[src/rtl/rom_bus_arbiter.sv]
// Two-port arbiter in front of a word-wide instruction memory: fetch and load/store
// take turns on ties, dwords become two beats, and byte/half stores read-modify-write.
module rom_bus_arbiter #(
  parameter logic [63:0] MEM_BASE = 64'h0,
  parameter int          MEM_SIZE = 256
) (
  input  logic        HCLK,
  input  logic        HRESETn,
  input  logic        if_req,
  input  logic [63:0] if_addr,
  output logic        if_ready,
  output logic [31:0] if_rdata,
  output logic        if_err,
  input  logic        ls_req,
  input  logic        ls_we,
  input  logic [1:0]  ls_size,
  input  logic [63:0] ls_addr,
  input  logic [63:0] ls_wdata,
  output logic        ls_ready,
  output logic [63:0] ls_rdata,
  output logic        ls_err,
  output logic [63:0] HADDR,
  output logic [63:0] HWDATA,
  output logic        HWRITE,
  input  logic [63:0] HRDATA
);

  localparam logic [2:0] S_IDLE   = 3'd0;
  localparam logic [2:0] S_BEAT0  = 3'd1;
  localparam logic [2:0] S_BEAT1  = 3'd2;
  localparam logic [2:0] S_RMW_WR = 3'd3;
  localparam logic [2:0] S_DONE   = 3'd4;

  // The top word of the window is excluded from beat addresses.
  localparam logic [63:0] LIMIT = MEM_BASE + 64'(MEM_SIZE) - 64'd4;

  function automatic logic in_window(input logic [63:0] a);
    return (a >= MEM_BASE) && (a < LIMIT);
  endfunction

  function automatic logic ls_aligned(input logic [1:0] size, input logic [63:0] a);
    logic ok;
    case (size)
      2'd0:    ok = 1'b1;
      2'd1:    ok = (a[0] == 1'b0);
      2'd2:    ok = (a[1:0] == 2'b00);
      default: ok = (a[2:0] == 3'b000);
    endcase
    return ok;
  endfunction

  function automatic logic [31:0] size_mask(input logic [1:0] size);
    logic [31:0] m;
    case (size)
      2'd0:    m = 32'h0000_00FF;
      2'd1:    m = 32'h0000_FFFF;
      default: m = 32'hFFFF_FFFF;
    endcase
    return m;
  endfunction

  logic [2:0]  r_state;
  logic        r_last_grant;
  logic        r_is_ls;
  logic        r_we;
  logic [1:0]  r_size;
  logic [63:0] r_wa;
  logic [1:0]  r_lane;
  logic [63:0] r_wdata;
  logic [31:0] r_buf;
  logic [63:0] r_haddr;
  logic [31:0] r_hwdata;
  logic        r_hwrite;
  logic        r_if_ready;
  logic [31:0] r_if_rdata;
  logic        r_if_err;
  logic        r_ls_ready;
  logic [63:0] r_ls_rdata;
  logic        r_ls_err;

  logic        w_any;
  logic        w_pick_ls;
  logic [63:0] w_addr;
  logic [63:0] w_wa;
  logic [1:0]  w_size;
  logic        w_we;
  logic        w_aligned;
  logic        w_win;
  logic        w_ok;
  logic [4:0]  w_sh;
  logic [31:0] w_smask;
  logic [31:0] w_sub;
  logic [31:0] w_merged;
  logic        w_unused;

  // A tie goes to whichever port did not win last time.
  assign w_any     = if_req | ls_req;
  assign w_pick_ls = ls_req & (~if_req | ~r_last_grant);
  assign w_addr    = w_pick_ls ? ls_addr : if_addr;
  assign w_wa      = {w_addr[63:2], 2'b00};
  assign w_size    = w_pick_ls ? ls_size : 2'd2;
  assign w_we      = w_pick_ls & ls_we;
  assign w_aligned = w_pick_ls ? ls_aligned(ls_size, ls_addr) : (if_addr[1:0] == 2'b00);
  assign w_win     = in_window(w_wa) && ((w_size != 2'd3) || in_window(w_wa + 64'd4));
  assign w_ok      = w_aligned & w_win;

  assign w_sh      = {r_lane, 3'b000};
  assign w_smask   = size_mask(r_size);
  assign w_sub     = (HRDATA[31:0] >> w_sh) & w_smask;
  assign w_merged  = (HRDATA[31:0] & ~(w_smask << w_sh)) | ((r_wdata[31:0] & w_smask) << w_sh);
  assign w_unused  = ^HRDATA[63:32];

  assign HADDR    = r_haddr;
  assign HWDATA   = {32'h0000_0000, r_hwdata};
  assign HWRITE   = r_hwrite;
  assign if_ready = r_if_ready;
  assign if_rdata = r_if_rdata;
  assign if_err   = r_if_err;
  assign ls_ready = r_ls_ready;
  assign ls_rdata = r_ls_rdata;
  assign ls_err   = r_ls_err;

  // Transaction sequencer; bus and response outputs are registered on entry to each state.
  always_ff @(posedge HCLK or negedge HRESETn) begin
    if (!HRESETn) begin
      r_state      <= S_IDLE;
      r_last_grant <= 1'b0;
      r_is_ls      <= 1'b0;
      r_we         <= 1'b0;
      r_size       <= 2'd0;
      r_wa         <= 64'h0;
      r_lane       <= 2'd0;
      r_wdata      <= 64'h0;
      r_buf        <= 32'h0;
      r_haddr      <= 64'h0;
      r_hwdata     <= 32'h0;
      r_hwrite     <= 1'b0;
      r_if_ready   <= 1'b0;
      r_if_rdata   <= 32'h0;
      r_if_err     <= 1'b0;
      r_ls_ready   <= 1'b0;
      r_ls_rdata   <= 64'h0;
      r_ls_err     <= 1'b0;
    end else begin
      r_if_ready <= 1'b0;
      r_ls_ready <= 1'b0;
      r_haddr    <= 64'h0;
      r_hwdata   <= 32'h0;
      r_hwrite   <= 1'b0;
      case (r_state)
        S_IDLE: begin
          if (w_any) begin
            r_is_ls      <= w_pick_ls;
            r_last_grant <= w_pick_ls;
            r_we         <= w_we;
            r_size       <= w_size;
            r_wa         <= w_wa;
            r_lane       <= w_addr[1:0];
            r_wdata      <= ls_wdata;
            if (!w_ok) begin
              r_state <= S_DONE;
              if (w_pick_ls) begin
                r_ls_ready <= 1'b1;
                r_ls_err   <= 1'b1;
                r_ls_rdata <= 64'h0;
              end else begin
                r_if_ready <= 1'b1;
                r_if_err   <= 1'b1;
                r_if_rdata <= 32'h0;
              end
            end else begin
              r_state <= S_BEAT0;
              r_haddr <= w_wa;
              if (w_we && (w_size[1] == 1'b1)) begin
                r_hwrite <= 1'b1;
                r_hwdata <= ls_wdata[31:0];
              end
            end
          end
        end
        S_BEAT0: begin
          if (!r_is_ls) begin
            r_if_rdata <= HRDATA[31:0];
            r_if_err   <= 1'b0;
            r_if_ready <= 1'b1;
            r_state    <= S_DONE;
          end else begin
            case (r_size)
              2'd3: begin
                r_buf   <= HRDATA[31:0];
                r_haddr <= r_wa + 64'd4;
                r_state <= S_BEAT1;
                if (r_we) begin
                  r_hwrite <= 1'b1;
                  r_hwdata <= r_wdata[63:32];
                end
              end
              2'd2: begin
                r_ls_rdata <= r_we ? 64'h0 : {32'h0000_0000, HRDATA[31:0]};
                r_ls_err   <= 1'b0;
                r_ls_ready <= 1'b1;
                r_state    <= S_DONE;
              end
              default: begin
                if (r_we) begin
                  r_haddr  <= r_wa;
                  r_hwrite <= 1'b1;
                  r_hwdata <= w_merged;
                  r_state  <= S_RMW_WR;
                end else begin
                  r_ls_rdata <= {32'h0000_0000, w_sub};
                  r_ls_err   <= 1'b0;
                  r_ls_ready <= 1'b1;
                  r_state    <= S_DONE;
                end
              end
            endcase
          end
        end
        S_BEAT1: begin
          r_ls_rdata <= r_we ? 64'h0 : {HRDATA[31:0], r_buf};
          r_ls_err   <= 1'b0;
          r_ls_ready <= 1'b1;
          r_state    <= S_DONE;
        end
        S_RMW_WR: begin
          r_ls_rdata <= 64'h0;
          r_ls_err   <= 1'b0;
          r_ls_ready <= 1'b1;
          r_state    <= S_DONE;
        end
        S_DONE: begin
          r_state <= S_IDLE;
        end
        default: begin
          r_state <= S_IDLE;
        end
      endcase
    end
  end

endmodule

[config.mk]
export PLATFORM = ihp-sg13g2
export DESIGN_NAME = rom_bus_arbiter
export DESIGN_NICKNAME = d
export VERILOG_FILES = /design/src/rtl/rom_bus_arbiter.sv
export SDC_FILE = /design/constraint.sdc
export NUM_CORES = 1
export LEC_CHECK = 0
export BUFFER_PORTS_ARGS = -buffer_cell sg13g2_buf_2
export CAP_MARGIN = 20
export CORE_ASPECT_RATIO = 1.1
export CORE_MARGIN = 20
export CORE_UTILIZATION = 48
export DETAILED_ROUTE_END_ITERATION = 8
export GPL_TIMING_DRIVEN = 0
export PLACE_DENSITY = 0.82
export SLEW_MARGIN = 20
export SYNTH_ARGS = -nofsm -noshare
export SYNTH_HDL_FRONTEND = slang
export SYNTH_SLANG_ARGS = --single-unit
[constraint.sdc]
create_clock -name HCLK -period 5.18 [get_ports HCLK]
set_input_delay 1.036 -clock HCLK [delete_from_list [all_inputs] [get_ports HCLK]]
set_output_delay 1.036 -clock HCLK [all_outputs]
set_load 0.05 [all_outputs]
Yosys cells after proc, flatten, opt, wreduce, memory -nomap -nowiden
Index checks and enable logic that the tools add are counted.
{ "word_totals": {"word_cells": 142, "ff_bits": 364, "out_inout_bits": 229} }
{ "op_classes": {"n_shift": 3, "add_sub_neg": 2, "bitwise": 13, "mux": 70, "eq_ne": 17, "reduce_logical": 18, "magnitude_cmp": 2} }
{ "op_table": {"columns": ["operator", "n"], "rows": [
  ["$mux 64", 11],
  ["$pmux 64 s2", 3],
  ["$mux 32", 11],
  ["$pmux 32 s2", 4],
  ["$pmux 64 s4", 1],
  ["$add 64x3->64 const B", 2],
  ["$lt 64x8->1 const B", 2],
  ["$and 32x32->32", 3],
  ["$shl 32x5->32", 2],
  ["$not 32->32", 1],
  ["$or 32x32->32", 1],
  ["$shr 32x5->32", 1],
  ["$mux 1", 25],
  ["$ne 2x2->1 const B", 8],
  ["$reduce_and 7->1", 2],
  ["$mux 3", 4],
  ["$pmux 1 s2", 5],
  ["$pmux 1 s3", 3],
  ["$pmux 3 s3", 1],
  ["$logic_not 2->1", 4],
  ["$eq 2x2->1 const B", 3],
  ["$eq 3x2->1 const B", 2],
  ["$logic_not 3->1", 2],
  ["$pmux 3 s2", 1],
  ["other kinds (16)", 23]
]} }

Depth between registers and ports, before layout
Gate-level depths: netlist of run 1.
{ "depth": {"word_depth": 12, "ltp_mapped": 17} }

Worst setup path after synthesis of run 1
Ideal clock, no wire load.
{ "synth_path": {"path_type": "input to register", "from": "input if_req", "to": "register r_ls_rdata[16], in the netlist ls_rdata[16]", "n_path_buf": 8, "slack_ns": 2.316, "t_arrival_ns": 2.746, "setup_ns": 0.118, "stages": 17, "cell_sequence": "buf_8 and2_1 buf_8 nor2_2 buf_8 mux2_1 buf_2 and4_1 buf_2 nand4_1 a221oi_1 nand4_1 and3_1 buf_4 buf_16 buf_16 mux2_1"} }
{ "synth_via": {"elab_chain_cells": 11} }
{ "synth_lines": {"columns": ["element", "line", "text"], "rows": [
  ["from (decl)", "9", "input logic if_req,"],
  ["$not 1->1", "98", "assign w_pick_ls = ls_req & (~if_req | ~r_last_grant);"],
  ["$or 1x1->1", "98", null],
  ["$and 1x1->1", "98", null],
  ["$mux 64", "99", "assign w_addr = w_pick_ls ? ls_addr : if_addr;"],
  ["$add 64x3->64", "104", "assign w_win = in_window(w_wa) && ((w_size != 2'd3) || in_window(w_wa + 64'd4));"],
  ["$lt 64x8->1", "38", "return (a >= MEM_BASE) && (a < LIMIT);"],
  ["$logic_or 1x1->1", "104", null],
  ["$logic_and 1x1->1", "104", null],
  ["$and 1x1->1", "105", "assign w_ok = w_aligned & w_win;"],
  ["$ne 2x2->1 (no line)", null, null],
  ["$reduce_and 7->1 (no line) (*)", null, null],
  ["to (signal assigned)", "199", "r_ls_rdata <= r_we ? 64'h0 : {32'h0000_0000, HRDATA[31:0]};"],
  ["to (signal assigned)", "211", "r_ls_rdata <= {32'h0000_0000, w_sub};"],
  ["to (signal assigned)", "221", "r_ls_rdata <= r_we ? 64'h0 : {HRDATA[31:0], r_buf};"],
  ["to (decl)", "78", "logic [63:0] r_ls_rdata;"]
]} }
Every way passes the cells marked *; elsewhere a longest branch is shown, timed or not.
A chain may end at the register's enable or synchronous reset.

Worst setup path in the final report of run 1
{ "layout_path": {"from": "input ls_req", "to": "register r_ls_rdata[25], in the netlist ls_rdata[25]"} }
{ "layout_via": {"elab_chain_cells": 9} }
{ "layout_lines": {"columns": ["element", "line", "text"], "rows": [
  ["from (decl)", "14", "input logic ls_req,"],
  ["$and 1x1->1", "98", null],
  ["$mux 64", "99", null],
  ["$add 64x3->64", "104", null],
  ["$lt 64x8->1", "38", null],
  ["$logic_or 1x1->1", "104", null],
  ["$logic_and 1x1->1", "104", null],
  ["$and 1x1->1", "105", null],
  ["$ne 2x2->1 (no line)", null, null],
  ["$reduce_and 7->1 (no line) (*)", null, null]
]} }
Marks and branches as above.

==> flow_metrics.py, run 1 <==
metrics = {
    "global_routing": {
        "grt.total_usage": 0.1445,
        "grt_pass1_vias": 18610,
        "overflow": 0,
        "grt_max_degree": 9,
        "antenna_found_initial": 0,
        "grt_pass1_wl_mm": 155.3,
    },
    "sta": {
        "drv_fanout": 0,
        "rsz0062_at_grt": "false",
        "max_freq_mhz": 226.6,
        "maxSlewHeadroom": 0.8069,
        "final-max-slew-violation-count": 0,
        "max_slew.worst_pin.slew_ns": 0.4841,
        "setup-violations-final": 0,
        "hold_slack_ns": 0.2914,
        "finalHoldViolCount": 0,
        "finalCritPeriodShare": 0.8519,
        "fin_crit_ns": 4.413,
        "fin_skew_ns": 0.01371,
    },
    "yosys": {
        "synth_top_area_frac": 0.5050,
        "synth_compound_area_frac": 0.1384,
        "syn_area_per_cell_sq_um": 17.04,
        "synth_top_cells_by_area": "dfrbpq_1 50%, mux2_1 12%, o21ai_1 6.4%",
        "synth_area_sq_um": 35120,
        "yosys_warnings": 1,
        "synth_comb_area_leader": "compound AO/OA/AOI/OAI gates",
        "yosys.area.top_type": "dfrbpq_1",
        "netlist_top_cells_count": "362 x dfrbpq_1, 247 x o21ai_1, 241 x mux2_1",
        "muxShareOfSynthArea": 0.1332,
        "yosysUniqueCellTypes": 36,
        "synthSimpleGateAreaFrac": 0.1245,
        "ys.flop_type": "dfrbpq_1",
        "syn-instance-count": 2061,
        "ys_ff_latch": 362,
        "synth_xor_area_frac": 0.002480,
        "synth_most_common_cell": "dfrbpq_1",
        "ys_seq_area_frac": 0.5050,
    },
    "clock_tree": {
        "cts_tree": "done",
        "cts_buffers": 55,
        "clk_latency_ns": 0.28,
        "cts.sinks": 362,
        "clk_path_buf_depth": 3,
        "cts_resized": 0,
        "cts_root_buffer": "buf_16",
        "cts-htree-levels": 3,
        "clkTransAtPathRegs_ns": 0.02,
        "cts_setup_buffers": 0,
        "cts_hold_buffers": 0,
    },
    "placed_design": {
        "gp_congestion": 0.6305,
        "post-dp-hpwl_mm": 90.00,
        "port_buffers": 389,
        "placed_cells_incl_taps": 2647,
    },
    "route": {
        "routed_wirelength_mm": 110.5,
        "drtAntennaViolNets": 0,
        "route.detailed.vias_per_inst": 7.159,
        "wl_per_cell_microns": 40.86,
        "dr_total_vias": 19370,
        "drc": 0,
        "drt_iter0_markers": 1862,
        "drtPass1Iterations": 5,
    },
    "pwr": {
        "finalPower_mw": 7.744,
        "p_leak_nw": 2152,
        "peakVddDrop_mv": 2.589,
        "power_density_nw_per_um2": 181.3,
    },
    "die": {
        "core_area_sq_um": 71970,
        "initial_core_util": 0.4880,
        "dieArea_sq_um": 96440,
        "io_pins": 492,
        "num_tap_cells": 0,
        "fp-row-count": 74,
        "die_y_microns": 323.7,
        "die_width_microns": 297.9,
    },
    "status": {
        "status": "finished, final reports clean",
    },
    "critical_path": {
        "worstPathArrival_ns": 4.56,
        "critPathLaunchType": "input pin",
        "crit_required_ns": 5.33,
        "worst_setup_path_end_kind": "flip-flop",
        "crit_type": "input pin to flip-flop",
        "cp_max_fo": 8,
        "reg2regPathDepth": 20,
    },
    "worst_hold_path": {
        "holdPathStages": 2,
        "hp-class": "flip-flop to flip-flop",
    },
    "cells_and_area": {
        "nNetsFinal": 2967,
        "drive_gt1_frac": 0.1860,
        "layoutNonFillerInstCount": 2705,
        "synthToLayoutAreaGrowth_pct": 21.61,
        "diodes": 0,
    },
    "flow_run": {
        "maxCapViolations": 0,
    },
}
critical path, stage by stage:
cell      delay [ns]
buf_4           0.06
buf_1           0.17
inv_4           0.05
buf_1           0.22
buf_2           0.18
buf_1           0.23
o21ai_1         0.13
a221oi_1        0.32
nand4_1         0.35
nor4_2          0.25
and3_1          0.20
nand4_1         0.19
and3_1          0.15
buf_4           0.09
buf_16          0.07
buf_1           0.31
buf_16          0.17
buf_1           0.21
mux2_1          0.19
path summary, 6_finish.rpt:
path | startpoint | to | slack [ns]
max | ls_req | ls_rdata[25] | 0.77
min | r_buf[17] | r_buf[17] | 0.29
max reg2reg | r_is_ls | ls_rdata[25] | 1.15
min reg2reg | r_buf[17] | r_buf[17] | 0.29
max in group asynchronous | HRESETn | if_rdata[3] | 2.94
min in group asynchronous | HRESETn | r_wdata[9] | 1.43
layout make-up:
class                      instances  area [sq um]
fill                            3564         29250
sequential                       362         17730
multi-input combinational       1247         14000
timing repair buffer             553          4719
clock buffer                      58          2631
buffer                           281          2449
inverter                         170         930.8
tie                               34         246.8
layout by cell type (no fill, tap or decap), types with 2 or more instances in the layout:
cell type / Yosys / final
buf_1: 233 / 397
nor2_1: 72 / 72
a21o_1: 16 / 16
and3_1: 11 / 11
a22oi_1: 131 / 131
mux2_1: 241 / 241
nand4_1: 37 / 37
nor2b_1: 4 / 4
nor3_1: 30 / 30
or2_1: 4 / 4
a221oi_1: 6 / 6
or3_1: 4 / 4
nor2_2: 2 / 2
nor4_1: 24 / 24
dfrbpq_1: 362 / 362
and4_1: 13 / 13
xor2_1: 3 / 3
nor4_2: 4 / 4
nand2_1: 163 / 163
tielo: 1 / 34
a21oi_1: 100 / 100
xnor2_1: 3 / 3
buf_4: 14 / 14
o21ai_1: 247 / 247
and2_1: 32 / 32
buf_8: 7 / 7
nand3b_1: 3 / 3
mux4_1: 8 / 8
buf_16: 4 / 62
inv_1: 169 / 169
buf_2: 23 / 412
or4_1: 5 / 5
nand2b_1: 27 / 27
nand3_1: 56 / 56
logic make-up (layout without fill, tap and decap cells):
family | after synthesis | count (layout)
multiplexers | 249 | 249
buffers and inverters | 451 | 1062
other | 1 | 34
AO/OA/AOI/OAI | 500 | 500
flip-flops | 362 | 362
XOR/XNOR | 6 | 6
AND/OR/NAND/NOR | 492 | 492
metal layers:
metal / routed length, microns / up-vias / GRT usage / part of all wire
Metal1: - / 8619 / - / -
Metal2: 51170 / 9173 / 0.3569 / 0.46
Metal3: 46910 / 1522 / 0.2164 / 0.42
Metal4: 11950 / 52 / 0.02160 / 0.11
Metal5: 515 / - / 0.001204 / 0.0047
per-stage QoR:
stage	instance area [sq um]	TNS (ns)	util	setup slack, ns
global route	42710	0	0.5935	0.7556
floorplan	35360	0	-	2.316
global placement	38890	-93.33	0.5404	-0.5067
CTS	42710	0	0.5935	0.9757
finish	42710	0	0.5935	0.7670
detailed placement	40080	0	0.5570	0.6811
flip-flops by register name, indices dropped and copies added (netlist names), 2 cells and up:
name      count
HADDR        62
r_wdata      64
r_wa         62
r_size        2
r_lane        2
r_state       3
r_buf        32
if_rdata     32
ls_rdata     64
r_hwdata     32
power breakdown:
group / total, mW / internal, mW / switching (mW)
sequential: 4.12 / 4.04 / 0.0813
combinational: 1.15 / 0.474 / 0.675
clock: 2.47 / 1.63 / 0.845
total: 7.74 / 6.14 / 1.60
No activity file was read; power rests on OpenSTA's default activity.
==> inputs of run 2 (changes only) <==
--- a/config.mk
+++ b/config.mk
@@ -13,6 +13,7 @@
 export DETAILED_ROUTE_END_ITERATION = 8
 export GPL_TIMING_DRIVEN = 0
 export PLACE_DENSITY = 0.82
+export REMOVE_ABC_BUFFERS = 1
 export SLEW_MARGIN = 20
 export SYNTH_ARGS = -nofsm -noshare
 export SYNTH_HDL_FRONTEND = slang
==> run 2 against run 1 <==
Cell count is 6.8% lower. First-iteration DRC count fell by 14%. Critical path depth is 4 higher. Critical endpoint is now ls_rdata[27]. Total power fell by 1.5%. Clock skew is 0.0073 ns lower. Global-route usage decreased by 0.85 points. Sequential share of layout area increased by 1.7 points. Clock-buffer cell count stayed put. Worst hold slack worse by 0.0042 ns. Flip-flop and latch count did not move. Combinational power is 17% lower. Register-to-register slack worse by 0.48 ns.
==> flow_metrics.py, run 2 (synthesis results as in run 1) <==
metrics = {
    "placed_design": {
        "post_dp_cell_area_sq_um": 38400,
        "gp_congestion": 0.6377,
        "placed_cells_incl_taps": 2463,
        "port_buffers": 425,
        "post-dp-hpwl_mm": 82.43,
        "place_ws_ns": -0.2411,
    },
    "cells_and_area": {
        "fillCellCount": 3601,
        "mostFrequentLayoutCells": "429 x buf_2, 362 x dfrbpq_1, 247 x o21ai_1",
        "layoutNonFillerInstCount": 2522,
        "post-route-util": 0.5704,
        "final_area_sq_um": 41050,
        "final_common_cell": "buf_2",
        "drive_gt1_frac": 0.1963,
        "diodes": 0,
        "synthToLayoutAreaGrowth_pct": 16.87,
        "nNetsFinal": 2784,
    },
    "route": {
        "drc": 0,
        "drtPass1Iterations": 5,
        "drtAntennaViolNets": 0,
        "route.detailed.vias_per_inst": 7.193,
        "drt_iter0_markers": 1610,
        "dr_total_vias": 18140,
        "routed_wirelength_mm": 103.4,
        "wl_per_cell_microns": 40.99,
    },
    "die": {
        "core_area_sq_um": 71970,
        "fp-row-count": 74,
        "initial_core_util": 0.4880,
        "dieArea_sq_um": 96440,
        "num_tap_cells": 0,
        "die_width_microns": 297.9,
        "die_y_microns": 323.7,
        "io_pins": 492,
    },
    "global_routing": {
        "antenna_found_initial": 1,
        "grt_pass1_vias": 17590,
        "grt_pass1_wl_mm": 147.4,
        "overflow": 0,
        "grt_max_degree": 9,
        "grt.total_usage": 0.1360,
    },
    "worst_hold_path": {
        "hp-class": "flip-flop to flip-flop",
    },
    "flow_run": {
        "maxCapViolations": 0,
    },
    "sta": {
        "drv_fanout": 0,
        "final-max-slew-violation-count": 0,
        "hold_slack_ns": 0.2872,
        "fin_skew_ns": 0.006448,
        "max_slew.worst_pin.slew_ns": 0.8084,
        "finalCritPeriodShare": 0.9685,
        "maxSlewHeadroom": 0.6776,
        "fin_crit_ns": 5.017,
        "setup-tns-final_ns": 0,
        "max_freq_mhz": 199.3,
        "setup-violations-final": 0,
        "rsz0062_at_grt": "false",
        "setup_slack_ns": 0.1631,
        "finalHoldViolCount": 0,
    },
    "clock_tree": {
        "clk_latency_ns": 0.28,
        "clk_path_buf_depth": 3,
        "cts_buffers": 55,
        "clkTransAtPathRegs_ns": 0.02,
        "cts-htree-levels": 3,
        "cts_root_buffer": "buf_16",
        "cts.sinks": 362,
        "cts_hold_buffers": 0,
        "cts_tree": "done",
    },
    "pwr": {
        "finalPower_mw": 7.627,
        "power_density_nw_per_um2": 185.8,
        "p_leak_nw": 2245,
        "peakVddDrop_mv": 5.129,
    },
    "critical_path": {
        "crit_required_ns": 5.34,
        "crit_type": "input pin to flip-flop",
        "worst_setup_path_end_kind": "flip-flop",
        "critPathLaunchType": "input pin",
        "worstPathArrival_ns": 5.18,
        "cp_max_fo": 8,
    },
    "status": {
        "status": "finished, final reports clean",
    },
}
[run 2: metal layers]
layer,vias to the layer above,global-route usage,wire [microns]
Metal2,8690,0.3227,46630
Metal4,42,0.008309,8143
Metal1,8252,-,-
Metal5,-,0.001098,432
Metal3,1158,0.2232,48160
[run 2: report_power, final]
group | total [mW] | switching, mW | internal (mW)
clock | 2.49 | 0.857 | 1.63
combinational | 0.955 | 0.561 | 0.394
sequential | 4.19 | 0.144 | 4.04
total | 7.63 | 1.56 | 6.06
[run 2: critical path: stages]
cell and delay [ns]:
buf_2 0.08, buf_1 0.23, inv_4 0.09, buf_1 0.21, buf_1 0.22, nor2_2 0.16
buf_2 0.19, buf_2 0.17, buf_1 0.15, buf_1 0.16, buf_1 0.21, mux2_1 0.19
nand4_1 0.25, o21ai_1 0.15, a22oi_1 0.18, nand4_1 0.10, buf_2 0.11, and3_1 0.19
buf_2 0.19, buf_1 0.22, buf_1 0.25, buf_1 0.23, mux2_1 0.20
[run 2: cell type report]
type / instances / area, sq um / area share
Multi-Input combinational cell: 1247 / 14000 / 0.3411
Clock buffer: 58 / 2631 / 0.06409
Inverter: 170 / 930.8 / 0.02268
Tie cell: 34 / 246.8 / 0.006012
Timing Repair Buffer: 651 / 5503 / 0.1341
Sequential cell: 362 / 17730 / 0.4320
[run 2: timing repair]
item / in CTS / in global routing
setup endpoints to repair: 0 / 38
setup buffers: 0 / 1
hold endpoints to repair: 0 / 0
gates resized for setup: 0 / 3
[run 2: worst paths after layout]
check                           from           end  slack [ns]  cells after the start
min in group asynchronous    HRESETn   r_wdata[40]        1.33                      3
hold / removal             r_buf[20]     r_buf[20]        0.29                      2
setup reg to reg             r_is_ls  ls_rdata[27]        0.67                     23
hold reg to reg            r_buf[20]     r_buf[20]        0.29                      2
setup / recovery              ls_req  ls_rdata[27]        0.16                     23
max in group asynchronous    HRESETn      r_wa[52]        2.61                      7
